### config.mk
export PLATFORM = ihp-sg13g2
export DESIGN_NAME = sa_output_drain_flat
export DESIGN_NICKNAME = d
export VERILOG_FILES = /design/src/rtl/sa_output_drain_pkg.sv /design/src/rtl/sa_output_drain_if.sv /design/src/rtl/sa_output_drain_row_fifo.sv /design/src/rtl/sa_output_drain.sv /design/src/flat_wrapper.sv
export SDC_FILE = /design/constraint.sdc
export NUM_CORES = 1
export LEC_CHECK = 0
export BUFFER_PORTS_ARGS = -buffer_cell sg13g2_buf_4
export CAP_MARGIN = 30
export CORE_UTILIZATION = 35
export CTS_BUF_LIST = sg13g2_buf_8
export DETAILED_ROUTE_END_ITERATION = 7
export HOLD_SLACK_MARGIN = 0.02
export PLACE_DENSITY = 0.54
export SLEW_MARGIN = 25
export SYNTH_ARGS = -nofsm -noshare
export SYNTH_HDL_FRONTEND = slang
export SYNTH_SLANG_ARGS = --single-unit
### constraint.sdc
create_clock -name clock -period 1.55 [get_ports clock]
set_input_delay 0.465 -clock clock [delete_from_list [all_inputs] [get_ports clock]]
set_output_delay 0.465 -clock clock [all_outputs]
set_load 0.02 [all_outputs]
### src/rtl/sa_output_drain_pkg.sv
// Shared constants, FSM encoding and the requantization helper for the
// systolic-array output drain.
package sa_output_drain_pkg;

    localparam int DIM        = 4;
    localparam int INT_BITS   = 8;
    localparam int FRAC_BITS  = 8;
    localparam int DW         = INT_BITS + FRAC_BITS;
    localparam int ACC_BITS   = 32;
    localparam int FIFO_DEPTH = 4;

    localparam logic [33:0] TILE_BYTES = 34'(DIM * DIM * DW / 8);

    typedef enum logic [2:0] {
        ST_IDLE,
        ST_REQ,
        ST_STREAM,
        ST_FLUSH,
        ST_DONE
    } state_e;

    localparam logic signed [ACC_BITS:0] RQ_HALF = (ACC_BITS + 1)'(2 ** (FRAC_BITS - 1));
    localparam logic signed [ACC_BITS:0] RQ_MAX  = (ACC_BITS + 1)'(2 ** (DW - 1) - 1);
    localparam logic signed [ACC_BITS:0] RQ_MIN  = (ACC_BITS + 1)'(-(2 ** (DW - 1)));

    // One extra bit of headroom so adding the rounding half never wraps.
    function automatic logic [DW-1:0] requant(input logic [ACC_BITS-1:0] acc);
        logic signed [ACC_BITS:0] sum;
        logic signed [ACC_BITS:0] r;
        sum = $signed({acc[ACC_BITS-1], acc}) + RQ_HALF;
        r   = sum >>> FRAC_BITS;
        if (r > RQ_MAX) begin
            r = RQ_MAX;
        end else if (r < RQ_MIN) begin
            r = RQ_MIN;
        end
        return r[DW-1:0];
    endfunction

endpackage

### src/rtl/sa_output_drain_if.sv
// Handshake bundle between the drain, the core control FSM, the array and
// the vec_out writer.
interface sa_output_drain_if;
    import sa_output_drain_pkg::*;

    logic                    start_valid;
    logic                    start_ready;
    logic [63:0]             start_out_addr;
    logic                    done_valid;
    logic                    done_ready;
    logic [DIM*ACC_BITS-1:0] acc_in;
    logic                    acc_in_valid;
    logic                    acc_in_ready;
    logic                    vec_out_req_valid;
    logic                    vec_out_req_ready;
    logic [33:0]             vec_out_req_len;
    logic [63:0]             vec_out_req_addr_address;
    logic                    vec_out_isFlushed;
    logic                    vec_out_data_valid;
    logic                    vec_out_data_ready;
    logic [DIM*DW-1:0]       vec_out_data;

    modport master (
        input  start_valid, start_out_addr, done_ready, acc_in, acc_in_valid,
               vec_out_req_ready, vec_out_isFlushed, vec_out_data_ready,
        output start_ready, done_valid, acc_in_ready, vec_out_req_valid,
               vec_out_req_len, vec_out_req_addr_address, vec_out_data_valid,
               vec_out_data
    );

    modport slave (
        output start_valid, start_out_addr, done_ready, acc_in, acc_in_valid,
               vec_out_req_ready, vec_out_isFlushed, vec_out_data_ready,
        input  start_ready, done_valid, acc_in_ready, vec_out_req_valid,
               vec_out_req_len, vec_out_req_addr_address, vec_out_data_valid,
               vec_out_data
    );

endinterface

### src/rtl/sa_output_drain_row_fifo.sv
// Show-ahead row FIFO: dout always presents the oldest entry while not empty.
module sa_row_fifo #(
    parameter int DEPTH = 4,
    parameter int WIDTH = 64
) (
    input  logic                       clock,
    input  logic                       areset,
    input  logic                       push,
    input  logic [WIDTH-1:0]           din,
    input  logic                       pop,
    output logic [WIDTH-1:0]           dout,
    output logic [$clog2(DEPTH+1)-1:0] count,
    output logic                       full,
    output logic                       empty
);
    localparam int PW = $clog2(DEPTH);
    localparam int CW = $clog2(DEPTH + 1);

    logic [WIDTH-1:0] mem_q [DEPTH];
    logic [WIDTH-1:0] mem_d [DEPTH];
    logic [PW-1:0]    wr_ptr_q, wr_ptr_d;
    logic [PW-1:0]    rd_ptr_q, rd_ptr_d;
    logic [CW-1:0]    count_q, count_d;
    logic             do_push;
    logic             do_pop;

    assign full    = (count_q == CW'(DEPTH));
    assign empty   = (count_q == '0);
    assign count   = count_q;
    assign dout    = mem_q[rd_ptr_q];
    assign do_pop  = pop && !empty;
    assign do_push = push && (!full || do_pop);

    always_comb begin
        mem_d    = mem_q;
        wr_ptr_d = wr_ptr_q;
        rd_ptr_d = rd_ptr_q;
        count_d  = count_q;
        if (do_push) begin
            mem_d[wr_ptr_q] = din;
            wr_ptr_d        = wr_ptr_q + PW'(1);
        end
        if (do_pop) begin
            rd_ptr_d = rd_ptr_q + PW'(1);
        end
        case ({do_push, do_pop})
            2'b10:   count_d = count_q + CW'(1);
            2'b01:   count_d = count_q - CW'(1);
            default: count_d = count_q;
        endcase
    end

    always_ff @(posedge clock) begin
        if (areset) begin
            wr_ptr_q <= '0;
            rd_ptr_q <= '0;
            count_q  <= '0;
        end else begin
            wr_ptr_q <= wr_ptr_d;
            rd_ptr_q <= rd_ptr_d;
            count_q  <= count_d;
        end
    end

    // Storage needs no reset; nothing reads it while the FIFO is empty.
    always_ff @(posedge clock) begin
        mem_q <= mem_d;
    end

endmodule

### src/rtl/sa_output_drain.sv
// Writeback stage: requantizes accumulator rows, buffers them and streams one
// DIM-row tile into a single vec_out write transaction.
//
// state  | meaning
// IDLE   | waiting for start; start_ready high
// REQ    | presenting the write request until accepted
// STREAM | accepting acc rows and draining buffered rows to vec_out
// FLUSH  | all rows sent; waiting for the writer to commit
// DONE   | done_valid high until the core acknowledges
module sa_output_drain
    import sa_output_drain_pkg::*;
(
    input  logic          clock,
    input  logic          areset,
    sa_output_drain_if.master bus
);
    localparam int RCW = $clog2(DIM + 1);
    localparam int FCW = $clog2(FIFO_DEPTH + 1);

    state_e          state_q, state_d;
    logic [RCW-1:0]  rows_in_q, rows_in_d;
    logic [RCW-1:0]  rows_out_q, rows_out_d;
    logic [63:0]     addr_q, addr_d;

    logic [DIM*DW-1:0] row_quant;
    logic [DIM*DW-1:0] fifo_dout;
    logic [FCW-1:0]    fifo_count;
    logic              fifo_full;
    logic              fifo_empty;
    logic              acc_ready;
    logic              data_valid;
    logic              acc_fire;
    logic              data_fire;

    for (genvar i = 0; i < DIM; i++) begin : g_lane
        assign row_quant[i*DW +: DW] = requant(bus.acc_in[i*ACC_BITS +: ACC_BITS]);
    end

    // The FIFO entry doubles as the requant register, so a row accepted at
    // one edge is visible at the output right after it.
    sa_row_fifo #(
        .DEPTH (FIFO_DEPTH),
        .WIDTH (DIM * DW)
    ) u_fifo (
        .clock  (clock),
        .areset (areset),
        .push   (acc_fire),
        .din    (row_quant),
        .pop    (data_fire),
        .dout   (fifo_dout),
        .count  (fifo_count),
        .full   (fifo_full),
        .empty  (fifo_empty)
    );

    assign acc_ready  = (state_q == ST_STREAM) && (rows_in_q < RCW'(DIM))
                        && (fifo_count < FCW'(FIFO_DEPTH)) && !fifo_full;
    assign data_valid = (state_q == ST_STREAM) && !fifo_empty;
    assign acc_fire   = bus.acc_in_valid && acc_ready;
    assign data_fire  = data_valid && bus.vec_out_data_ready;

    assign bus.start_ready              = (state_q == ST_IDLE);
    assign bus.done_valid               = (state_q == ST_DONE);
    assign bus.acc_in_ready             = acc_ready;
    assign bus.vec_out_req_valid        = (state_q == ST_REQ);
    assign bus.vec_out_req_len          = (state_q == ST_REQ) ? TILE_BYTES : '0;
    assign bus.vec_out_req_addr_address = addr_q;
    assign bus.vec_out_data_valid       = data_valid;
    assign bus.vec_out_data             = data_valid ? fifo_dout : '0;

    always_comb begin
        state_d    = state_q;
        rows_in_d  = rows_in_q;
        rows_out_d = rows_out_q;
        addr_d     = addr_q;
        case (state_q)
            ST_IDLE: begin
                if (bus.start_valid) begin
                    addr_d     = bus.start_out_addr;
                    rows_in_d  = '0;
                    rows_out_d = '0;
                    state_d    = ST_REQ;
                end
            end
            ST_REQ: begin
                if (bus.vec_out_req_ready) begin
                    state_d = ST_STREAM;
                end
            end
            ST_STREAM: begin
                if (acc_fire) begin
                    rows_in_d = rows_in_q + RCW'(1);
                end
                if (data_fire) begin
                    rows_out_d = rows_out_q + RCW'(1);
                    if (rows_out_q == RCW'(DIM - 1)) begin
                        state_d = ST_FLUSH;
                    end
                end
            end
            ST_FLUSH: begin
                if (bus.vec_out_isFlushed) begin
                    state_d = ST_DONE;
                end
            end
            ST_DONE: begin
                if (bus.done_ready) begin
                    state_d = ST_IDLE;
                end
            end
            default: state_d = ST_IDLE;
        endcase
    end

    always_ff @(posedge clock) begin
        if (areset) begin
            state_q    <= ST_IDLE;
            rows_in_q  <= '0;
            rows_out_q <= '0;
            addr_q     <= '0;
        end else begin
            state_q    <= state_d;
            rows_in_q  <= rows_in_d;
            rows_out_q <= rows_out_d;
            addr_q     <= addr_d;
        end
    end

endmodule

### src/flat_wrapper.sv
// flat-port wrapper written by rule: the top's interface ports become plain ports
module sa_output_drain_flat import sa_output_drain_pkg::*;
  (clock, areset, bus_start_valid, bus_start_out_addr, bus_done_ready, bus_acc_in, bus_acc_in_valid, bus_vec_out_req_ready, bus_vec_out_isFlushed, bus_vec_out_data_ready, bus_start_ready, bus_done_valid, bus_acc_in_ready, bus_vec_out_req_valid, bus_vec_out_req_len, bus_vec_out_req_addr_address, bus_vec_out_data_valid, bus_vec_out_data);
  sa_output_drain_if bus_i ();
  input  logic clock;
  input  logic areset;
  input wire logic [$bits(bus_i.start_valid)-1:0] bus_start_valid;
  input wire logic [$bits(bus_i.start_out_addr)-1:0] bus_start_out_addr;
  input wire logic [$bits(bus_i.done_ready)-1:0] bus_done_ready;
  input wire logic [$bits(bus_i.acc_in)-1:0] bus_acc_in;
  input wire logic [$bits(bus_i.acc_in_valid)-1:0] bus_acc_in_valid;
  input wire logic [$bits(bus_i.vec_out_req_ready)-1:0] bus_vec_out_req_ready;
  input wire logic [$bits(bus_i.vec_out_isFlushed)-1:0] bus_vec_out_isFlushed;
  input wire logic [$bits(bus_i.vec_out_data_ready)-1:0] bus_vec_out_data_ready;
  output wire logic [$bits(bus_i.start_ready)-1:0] bus_start_ready;
  output wire logic [$bits(bus_i.done_valid)-1:0] bus_done_valid;
  output wire logic [$bits(bus_i.acc_in_ready)-1:0] bus_acc_in_ready;
  output wire logic [$bits(bus_i.vec_out_req_valid)-1:0] bus_vec_out_req_valid;
  output wire logic [$bits(bus_i.vec_out_req_len)-1:0] bus_vec_out_req_len;
  output wire logic [$bits(bus_i.vec_out_req_addr_address)-1:0] bus_vec_out_req_addr_address;
  output wire logic [$bits(bus_i.vec_out_data_valid)-1:0] bus_vec_out_data_valid;
  output wire logic [$bits(bus_i.vec_out_data)-1:0] bus_vec_out_data;
  assign bus_i.start_valid = bus_start_valid;
  assign bus_i.start_out_addr = bus_start_out_addr;
  assign bus_i.done_ready = bus_done_ready;
  assign bus_i.acc_in = bus_acc_in;
  assign bus_i.acc_in_valid = bus_acc_in_valid;
  assign bus_i.vec_out_req_ready = bus_vec_out_req_ready;
  assign bus_i.vec_out_isFlushed = bus_vec_out_isFlushed;
  assign bus_i.vec_out_data_ready = bus_vec_out_data_ready;
  assign bus_start_ready = bus_i.start_ready;
  assign bus_done_valid = bus_i.done_valid;
  assign bus_acc_in_ready = bus_i.acc_in_ready;
  assign bus_vec_out_req_valid = bus_i.vec_out_req_valid;
  assign bus_vec_out_req_len = bus_i.vec_out_req_len;
  assign bus_vec_out_req_addr_address = bus_i.vec_out_req_addr_address;
  assign bus_vec_out_data_valid = bus_i.vec_out_data_valid;
  assign bus_vec_out_data = bus_i.vec_out_data;
  sa_output_drain u_core (.clock(clock), .areset(areset), .bus(bus_i));
endmodule
==> flow_metrics.tcl, run 1 <==
set metrics [dict create \
    outcome "complete, but fails checks" \
    failed_checks "setup timing" \
    total_overflow_reported_by_the_global_router 0 \
    setup_ws_post_layout_ns -0.1394 \
    tightestPinTransition_ns 0.2835 \
    setup_total_negative_slack_ns -6.127 \
    cts_hold_buffers 0 \
    synth.top_cell.area_share_pct 49.48 \
    synthesis.area_per_instance_um2 17.70 \
    power_per_cell_area_nw_per_um2 464.1 \
    clock_tree.buffer_depth 3 \
    drt.antenna.violating_nets 0 \
    holdWs_ns 0.2826 \
    grt_pass1_vias 16360 \
    rsz0062_at_grt "yes" \
    cp-endpoint "bus_vec_out_data[14]" \
    setup.reg_to_reg.worst_slack_ns 0.08 \
    critPathTopFamily "buffers and inverters" \
    die_area_um2 117900 \
    detailedRoute.firstIterationViolations 607 \
    grt_first_pass_wirelength_um 116800 \
    setup_crit_start_kind "register" \
    maxCapViolations 0 \
    clock-root-buffer "sg13g2_buf_8" \
    setup.worst_path.class "register to output pin" \
    timing.critical_path.slowest_stage_cell "sg13g2_dfrbpq_2" \
    timing.final.crit_period_ns 1.689 \
    worstRegToRegCells 8 \
    p_sw_share_pct 18.01 \
    max_freq_ghz 0.5919 \
    diodes 0 \
    netlist_area_um2 33270 \
    holdCritPathClass "register to register" \
    fin_total_pwr_w 0.02035 \
    worstSetupEndpointType "output pin" \
    cts.sinks 336 \
    rows 81 \
    htree_levels 3 \
    metal3_wirelength_um 38250 \
    drt-vias-per-instance 5.532 \
    crit_path_cell_trace "buf_16 > buf_16 > buf_16 > mux4_1 > and2_1 > buf_8" \
    antenna_found_initial 0 \
    synth.top_cells.by_count "sg13g2_dfrbpq_1 (336), sg13g2_nand2_1 (317), sg13g2_o21ai_1 (192), sg13g2_buf_1 (109), sg13g2_a21oi_1 (100)" \
    yosysWarnings 1 \
    insertion_delay_ns 0.32 \
    gp_congestion 0.5899 \
    hold-path-cell-count 2 \
    slowest_delay_ns 0.24 \
    route.vias.total 15140 \
    synthDominantAreaCellType "sg13g2_dfrbpq_1" \
    grt_start_max_net_pins 9 \
    worstPathRequired_ns 1.08 \
    r2r-start "u_core.state_q[2]" \
    yosysMostFrequentCell "sg13g2_dfrbpq_1" \
    drive_gt1_share_pct 22.58 \
    critPathArrivalTime_ns 1.22 \
    tap_cells 0 \
    wl_metal4_um 991 \
    hold_path.startpoint "u_core.u_fifo.mem_q[52]" \
    synth_cells 1880 \
    nets 2930 \
    clkSlewWorstSetupHoldPaths_ns 0.04 \
    count_of_endpoints_failing_hold_in_the_final_timing_report 0 \
    area.growth.synth_to_final_pct 31.83 \
    drt-pass1-iter-count 5 \
    die_width_um 343.3 \
    worst_setup_path_startpoint "u_core.u_fifo.rd_ptr_q[0]" \
    power.share.clock_pct 24.5 \
    maxSlewViolCount 0 \
    initial_utilization_pct 35.32 \
    seq_power_share_pct 63.7 \
    ys.flop_type "sg13g2_dfrbpq_1" \
    worst-path-max-fanout 8 \
    numPortBuffers 305 \
    drv_fanout 0 \
    switchingPower_w 0.003667 \
    core-area_um2 94210 \
    synth.distinct_cells 38 \
    route.final.wire_length_um 77660 \
    timing.final.crit_share_pct 109.0 \
    synth-seq-cells 336 \
    comb_power_share_pct 11.8 \
    post_route_clock_skew_ns 0.01846 \
    worst-path-buf-inv 4 \
    tritoncts "done" \
    grt_use_total_pct 8.462 \
    worst_rel_slew_slack_pct 88.69 \
    io_pins 367 \
    ys_top_cells_by_area "sg13g2_dfrbpq_1 (49%), sg13g2_mux4_1 (7.3%), sg13g2_nand2_1 (6.9%)" \
    critical_path_depth 6 \
    drt-metal2-wl_um 38420 \
    cellLeakagePower_nw 3441 \
    vdd.ir_drop.worst_uv 12720 \
    place.detailed.hpwl_um 62590 \
    setup_viol 64 \
    drc 0 \
    worst_path_most_repeated_cell "sg13g2_buf_16" \
    internal_power_w 0.01668 \
    numCtsBuffers 52 \
    timing.rr.end "u_core.u_fifo.mem_q[43]" \
    average_routed_wire_per_standard_cell_um 28.38 \
    floorplan.die.height_um 343.3 \
    synth-seq-area-share_pct 49.48 \
]
-- power by group through the flow --
stage	clock network (W)	registers (W)	logic [W]
2_1_floorplan	0	0.0131	0.00150
3_3_place_gp	0	0.0131	0.00236
3_5_place_dp	0	0.0131	0.00239
4_1_cts	0.00512	0.0130	0.00241
5_1_grt	0.00545	0.0130	0.00265
6_report	0.00499	0.0130	0.00240
-- worst min-delay path by stage --
stage / endpoint / slack [ns]
4_1_cts: u_core.bus.vec_out_req_addr_address[21] / 0.27
3_3_place_gp: u_core.u_fifo.mem_q[130] / 0.27
5_1_grt: u_core.bus.vec_out_req_addr_address[21] / 0.26
6_report: u_core.u_fifo.mem_q[52] / 0.28
3_5_place_dp: u_core.u_fifo.mem_q[142] / 0.28
2_1_floorplan: u_core.u_fifo.mem_q[181] / 0.26
-- layout by cell type, fill, tap and decap left out, types with 42 or more instances in the layout --
cell	count
sg13g2_a21oi_1	100
sg13g2_a221oi_1	44
sg13g2_a22oi_1	52
sg13g2_and2_1	71
sg13g2_buf_1	200
sg13g2_buf_2	75
sg13g2_buf_4	323
sg13g2_buf_8	139
sg13g2_dfrbpq_1	331
sg13g2_inv_1	75
sg13g2_mux4_1	64
sg13g2_nand2_1	316
sg13g2_nand3_1	42
sg13g2_nor2_1	63
sg13g2_o21ai_1	192
sg13g2_tiehi	336
-- layout make-up --
cell class | count | area, um2
clock buffers | 57 | 1344
clock inverters | 4 | 29.03
fillers | 5587 | 50350
inverters | 74 | 404.6
multi-input cells | 1201 | 13450
flip-flops and latches | 336 | 16470
tie cells | 369 | 2678
repair buffers | 696 | 9480
-- tightest hold or removal path, stage by stage (launching register included) --
cell and delay (ns):
sg13g2_dfrbpq_1 0.18, sg13g2_nand2_1 0.04, sg13g2_o21ai_1 0.04
-- layer usage --
layer | track usage (%) | part of all wire, %
Metal2 | 18.86 | 49
Metal3 | 15.18 | 49
Metal4 | 0.06086 | 1.3
Metal5 | 0 | 0
-- sequential cells by signal (all words and copies together), names as in the netlist --
register / flops
u_core.u_fifo.count: 3
u_core.state_q: 3
u_core.u_fifo.wr_ptr_q: 2
u_core.u_fifo.rd_ptr_q: 2
u_core.rows_in_q: 3
u_core.rows_out_q: 3
u_core.u_fifo.mem_q: 256
u_core.bus.vec_out_req_addr_address: 64
-- through the flow --
stage	area (um2)	util, %	cells	setup slack, ns
floorplan	35930	-	2247	0.01284
global placement	41270	43.81	2660	-0.2203
detailed placement	41270	43.81	2660	-0.2056
CTS	43280	45.94	2728	-0.1941
global route	43860	46.56	2737	-0.2804
finish	43860	46.56	2737	-0.1394
-- what timing repair did --
action	4_1_cts	5_1_grt
pin swaps	3	16
resized for setup	76	53
endpoints found under the setup margin	68	220
gates cloned	0	0
setup buffers	7	9
-- logic make-up (layout without fill, tap and decap cells) --
| logic type | Yosys count | count (layout) | synth area share [%] |
|---|---|---|---|
| AO/OA/AOI/OAI | 414 | 414 | 12.62 |
| multiplexers | 92 | 92 | 8.857 |
| XOR/XNOR | 44 | 44 | 1.920 |
| buffers and inverters | 341 | 831 | 10.25 |
| other | 2 | 369 | 0.04363 |
| AND/OR/NAND/NOR | 651 | 651 | 16.83 |
| flip-flops | 336 | 336 | 49.48 |
(Power assumes the default switching activity.)
==> inputs of run 2 (changes only) <==
BUFFER_PORTS_ARGS = -buffer_cell sg13g2_buf_2   (was -buffer_cell sg13g2_buf_4)
==> run 2 against run 1 <==
- the run still ends with setup timing unresolved
- first-iteration DRC count rose by 5.4%
- clock power barely moved
- via count barely moved
- hold slack barely moved
- sequential power barely moved
- non-clock buffer count rose by 6
- clock-buffer cell count rose by 1
- global-route usage fell by 0.062 points
- final cell count rose by 0.26%
- highest routed layer is now Metal5
==> flow_metrics.tcl, run 2 (synthesized netlist as in run 1, its figures left out) <==
set metrics [dict create \
    outcome "complete, but fails checks" \
    failed_checks "setup timing" \
    maxCapViolations 0 \
    average_routed_wire_per_standard_cell_um 28.09 \
    worstSetupEndpointType "output pin" \
    area.growth.synth_to_final_pct 27.00 \
    clkSlewWorstSetupHoldPaths_ns 0.03 \
    place.detailed.hpwl_um 61750 \
    critPathArrivalTime_ns 1.33 \
    slowest_delay_ns 0.18 \
    worst_path_most_repeated_cell "sg13g2_buf_16" \
    grt_start_max_net_pins 9 \
    grt_first_pass_wirelength_um 115900 \
    initial_utilization_pct 35.32 \
    drt.antenna.violating_nets 0 \
    antenna_found_initial 0 \
    cellLeakagePower_nw 3490 \
    fin_total_pwr_w 0.02025 \
    timing.critical_path.slowest_stage_cell "sg13g2_dfrbpq_1" \
    numCtsBuffers 52 \
    gp_congestion 0.6010 \
    metal3_wirelength_um 37460 \
    drt-pass1-iter-count 4 \
    n_fill_cell 5707 \
    tap_cells 0 \
    worst-path-max-fanout 8 \
    setup_crit_start_kind "register" \
    crit_path_cell_trace "nand2b_2 > buf_1 > nor3_2 > buf_8 > buf_16 > buf_16 > buf_16 > and2_1 > buf_8" \
    max_freq_ghz 0.5578 \
    dp_slack_ns -0.2197 \
    cts.sinks 336 \
    clock-root-buffer "sg13g2_buf_8" \
    setup_viol 65 \
    core-area_um2 94210 \
    route.vias.total 15150 \
    critPathTopFamily "buffers and inverters" \
    timing.final.crit_share_pct 115.7 \
    clock_tree.buffer_depth 3 \
    detailedRoute.firstIterationViolations 640 \
    maxSlewViolCount 0 \
    setup_ws_post_layout_ns -0.2428 \
    drt-metal2-wl_um 38460 \
    nets 2936 \
    diodes 0 \
    drive_gt1_share_pct 22.05 \
    die_area_um2 117900 \
    setup.worst_path.class "register to output pin" \
    dp.cells 2664 \
    final_cell_mix "sg13g2_tiehi (336), sg13g2_buf_2 (335), sg13g2_dfrbpq_1 (330), sg13g2_nand2_1 (316), sg13g2_buf_1 (217)" \
    tightestPinTransition_ns 0.3441 \
    layout.cells.most_common "sg13g2_tiehi" \
    largest_register "u_core.u_fifo.mem_q" \
    grt_pass1_vias 16230 \
    drc 0 \
    vdd.ir_drop.worst_uv 43780 \
    insertion_delay_ns 0.32 \
    floorplan.die.height_um 343.3 \
    route.final.wire_length_um 77070 \
    htree_levels 3 \
    final_cells 2744 \
    die_width_um 343.3 \
    drt-vias-per-instance 5.523 \
    final_util_pct 44.85 \
    numPortBuffers 305 \
    io_pins 367 \
    grt_use_total_pct 8.400 \
    post_route_clock_skew_ns 0.01330 \
    drv_fanout 0 \
    number_of_flip_flops_in_the_largest_register 256 \
    wl_metal4_um 1140 \
    final_cell_area_um2 42250 \
    tritoncts "done" \
    worstPathRequired_ns 1.08 \
    total_overflow_reported_by_the_global_router 0 \
    worst-path-buf-inv 6 \
    holdCritPathClass "register to register" \
    rows 81 \
    timing.final.crit_period_ns 1.793 \
    count_of_endpoints_failing_hold_in_the_final_timing_report 0 \
    worst_rel_slew_slack_pct 86.28 \
    rsz0062_at_grt "yes" \
    power_per_cell_area_nw_per_um2 479.2 \
    detailed_place.area_um2 39660 \
]
run 2: power breakdown:
part / total, W / internal [W] / switching (W)
clock: 0.00501 / 0.00276 / 0.00225
sequential: 0.0130 / 0.0127 / 0.000269
combinational: 0.00227 / 0.00113 / 0.00114
total: 0.0202 / 0.0166 / 0.00366
run 2: worst register-to-register path: stages (launching register included):
cell             delay [ns]
sg13g2_dfrbpq_1        0.18
sg13g2_nand2b_2        0.11
sg13g2_buf_1           0.07
sg13g2_buf_2           0.07
sg13g2_buf_1           0.06
sg13g2_buf_1           0.06
sg13g2_buf_2           0.07
sg13g2_or4_1           0.25
sg13g2_buf_8           0.10
sg13g2_and2_2          0.09
sg13g2_or4_1           0.21
sg13g2_a21oi_1         0.06
run 2: metal layers:
layer,vias up,global-route usage (%),share of wire [%]
Metal1,8115,-,-
Metal2,6824,18.79,50
Metal3,213,14.96,49
Metal4,2,0.1289,1.5
Metal5,-,0,0.016
run 2: final timing paths:
kind / from / to / slack (ns) / cells past startpoint
worst min-delay path: u_core.u_fifo.mem_q[226] / u_core.u_fifo.mem_q[226] / 0.28 / 2
worst min register to register: u_core.u_fifo.mem_q[226] / u_core.u_fifo.mem_q[226] / 0.28 / 2
worst max-delay path: u_core.state_q[2] / bus_vec_out_data[5] / -0.24 / 9
worst max register to register: u_core.state_q[2] / u_core.rows_out_q[1] / 0.09 / 11
run 2: final cells by class:
class | count | area [um2] | area share (%)
multi-input cells | 1201 | 13440 | 31.81
inverters | 74 | 402.8 | 0.9534
clock inverters | 4 | 23.59 | 0.05583
flip-flops and latches | 336 | 16470 | 38.98
tie cells | 369 | 2678 | 6.339
clock buffers | 58 | 1368 | 3.238
repair buffers | 702 | 7865 | 18.62
run 2: metrics by stage:
step / TNS (ns) / hold WS, ns
final: -12.98 / 0.2825
after global routing: -23.02 / 0.2493
after CTS: -15.84 / 0.2623
after detailed placement: -29.22 / 0.2762
after global placement: -21.56 / 0.2706
after floorplan: 0 / 0.2618
run 2: timing repair:
item / in CTS / in global routing
endpoints found under the setup margin: 69 / 138
setup buffers: 16 / 11
hold buffers: 0 / 0
pin swaps: 6 / 8
resized for setup: 43 / 74
==> inputs of run 3 (changes only) <==
==> constraint.sdc (replaced) <==
create_clock -name clock -period 1.55 [get_ports clock]
set_input_delay 0.155 -clock clock [delete_from_list [all_inputs] [get_ports clock]]
set_output_delay 0.155 -clock clock [all_outputs]
set_load 0.02 [all_outputs]
==> run 3 against run 2 <==
- the run now ends clean
- cell area shrank 2.0%
- flip-flop and latch count did not move
- critical path type is now register to register
- clock-buffer cell count down 1
- via count down 1.1%
==> flow_metrics.tcl, run 3 (synthesized netlist as in run 1, its figures left out) <==
set metrics [dict create \
    final_util_pct 43.96 \
    final_cell_mix "sg13g2_tiehi (336), sg13g2_dfrbpq_1 (329), sg13g2_buf_2 (327), sg13g2_nand2_1 (316), sg13g2_o21ai_1 (192)" \
    grt_first_pass_wirelength_um 117000 \
    antenna_found_initial 0 \
    drt-pass1-iter-count 5 \
    worst-path-buf-inv 6 \
    drt-vias-per-instance 5.650 \
    number_of_flip_flops_in_the_largest_register 256 \
    nets 2845 \
    numCtsBuffers 52 \
    slowest_delay_ns 0.27 \
    drv_fanout 0 \
    rows 81 \
    initial_utilization_pct 35.32 \
    setup_viol 0 \
    cts.sinks 336 \
    tightestPinTransition_ns 0.3454 \
    critPathArrivalTime_ns 1.62 \
    setup_crit_start_kind "register" \
    worst_path_most_repeated_cell "sg13g2_buf_1" \
    cellLeakagePower_nw 3545 \
    r2r-start "u_core.state_q[2]" \
    average_routed_wire_per_standard_cell_um 29.32 \
    grt_pass1_vias 16260 \
    gp_congestion 0.5903 \
    worstPathRequired_ns 1.73 \
    timing.final.crit_period_ns 1.434 \
    hold_path.startpoint "bus_start_valid" \
    timing.rr.end "u_core.state_q[0]" \
    htree_levels 3 \
    grt_start_max_net_pins 9 \
    worst-path-max-fanout 5 \
    outcome "complete, no violations" \
    holdWs_ns 0.08203 \
    maxCapViolations 0 \
    die_area_um2 117900 \
    holdCritPathClass "input pin to register" \
    vdd.ir_drop.worst_uv 11620 \
    post_route_clock_skew_ns 0.01024 \
    drive_gt1_share_pct 19.53 \
    detailed_place.area_um2 37860 \
    crit_path_cell_trace "nand2b_2 > buf_1 > buf_1 > buf_1 > buf_1 > buf_1 > or4_1 > buf_1 > or3_1 > a221oi_1" \
    final_cells 2652 \
    drc 0 \
    tap_cells 0 \
    tritoncts "done" \
    timing.critical_path.slowest_stage_cell "sg13g2_or4_1" \
    detailedRoute.firstIterationViolations 651 \
    numPortBuffers 305 \
    largest_register "u_core.u_fifo.mem_q" \
    setup_ws_post_layout_ns 0.1160 \
    setup.reg_to_reg.worst_slack_ns 0.12 \
    route.final.wire_length_um 77740 \
    die_width_um 343.3 \
    clock_tree.buffer_depth 3 \
    count_of_endpoints_failing_hold_in_the_final_timing_report 0 \
    worst_rel_slew_slack_pct 86.22 \
    setup.worst_path.class "register to register" \
    route.vias.total 14980 \
    diodes 0 \
    clkSlewWorstSetupHoldPaths_ns 0.03 \
    io_pins 367 \
    place.detailed.hpwl_um 60600 \
    timing.final.crit_share_pct 92.52 \
    clock-root-buffer "sg13g2_buf_8" \
    area.growth.synth_to_final_pct 24.47 \
    worstRegToRegCells 10 \
    hold-path-cell-count 3 \
    final_cell_area_um2 41410 \
    drt.antenna.violating_nets 0 \
    insertion_delay_ns 0.33 \
    maxSlewViolCount 0 \
    power_per_cell_area_nw_per_um2 489.1 \
    floorplan.die.height_um 343.3 \
    dp.cells 2504 \
    layout.cells.most_common "sg13g2_tiehi" \
    critPathTopFamily "simple AND/OR/NAND/NOR gates" \
    rsz0062_at_grt "yes" \
    max_freq_ghz 0.6973 \
    worstSetupEndpointType "register" \
    dp_slack_ns -0.06587 \
    core-area_um2 94210 \
    timing.hold.worst_endpoint "u_core.state_q[0]" \
    grt_use_total_pct 8.511 \
    total_overflow_reported_by_the_global_router 0 \
]
[run 3: cell types whose count changed in the layout (fill, tap and decap cells not counted), moves of 8 or more]
cell,change
sg13g2_buf_1,-77
sg13g2_buf_2,-8
sg13g2_buf_4,-42
sg13g2_buf_8,-34
sg13g2_dlygate4sd3_1,+66
[run 3: power by group]
group / internal (W) / total, W / switching, W
sequential: 0.0127 / 0.0130 / 0.000266
combinational: 0.00114 / 0.00227 / 0.00113
clock: 0.00272 / 0.00502 / 0.00230
total: 0.0166 / 0.0203 / 0.00370
[run 3: how the worst max path moves through the flow]
stage / startpoint / end / slack (ns) / cells past startpoint
global placement: u_core.state_q[1] / u_core.u_fifo.rd_ptr_q[1] / -0.07 / 8
finish: u_core.state_q[2] / u_core.state_q[0] / 0.12 / 10
CTS: u_core.state_q[1] / bus_vec_out_data[26] / -0.04 / 8
detailed placement: u_core.state_q[1] / u_core.u_fifo.rd_ptr_q[1] / -0.07 / 8
floorplan: u_core.state_q[1] / u_core.u_fifo.mem_q[237] / 0.26 / 11
global route: u_core.state_q[2] / bus_vec_out_data[4] / -0.06 / 7
[run 3: per-stage QoR]
step	setup TNS, ns	total power, W
after floorplan	0	0.01455
after global placement	-0.2423	0.01516
after detailed placement	-0.2453	0.01522
after CTS	-1.311	0.02037
after global routing	-0.9212	0.02098
final	0	0.02025
[run 3: timing repair]
item	in CTS	in global routing
gates resized for setup	47	44
cloned	0	0
pin swaps	3	9
endpoints found under the setup margin	75	220
hold endpoints to repair	65	0
hold buffers	66	0
setup buffers	18	8
[run 3: final cells by class]
cell class              instances  area (um2)
repair buffers                611        7060
inverters                      74       402.8
tie cells                     369        2678
multi-input cells            1201       13420
flip-flops and latches        336       16470
clock inverters                 4       27.22
clock buffers                  57        1344
fillers                      5680       52800
[run 3: layer usage]
| metal | vias up | GRT usage [%] | wire length, um |
|---|---|---|---|
| Metal5 | - | 0 | 0 |
| Metal4 | 0 | 0.02864 | 983 |
| Metal3 | 161 | 14.99 | 37590 |
| Metal2 | 6897 | 19.34 | 39170 |
| Metal1 | 7925 | - | - |
[run 3: worst min-delay path, stage by stage]
cell and delay (ns):
sg13g2_buf_2 0.07, sg13g2_a21oi_1 0.08, sg13g2_a221oi_1 0.07
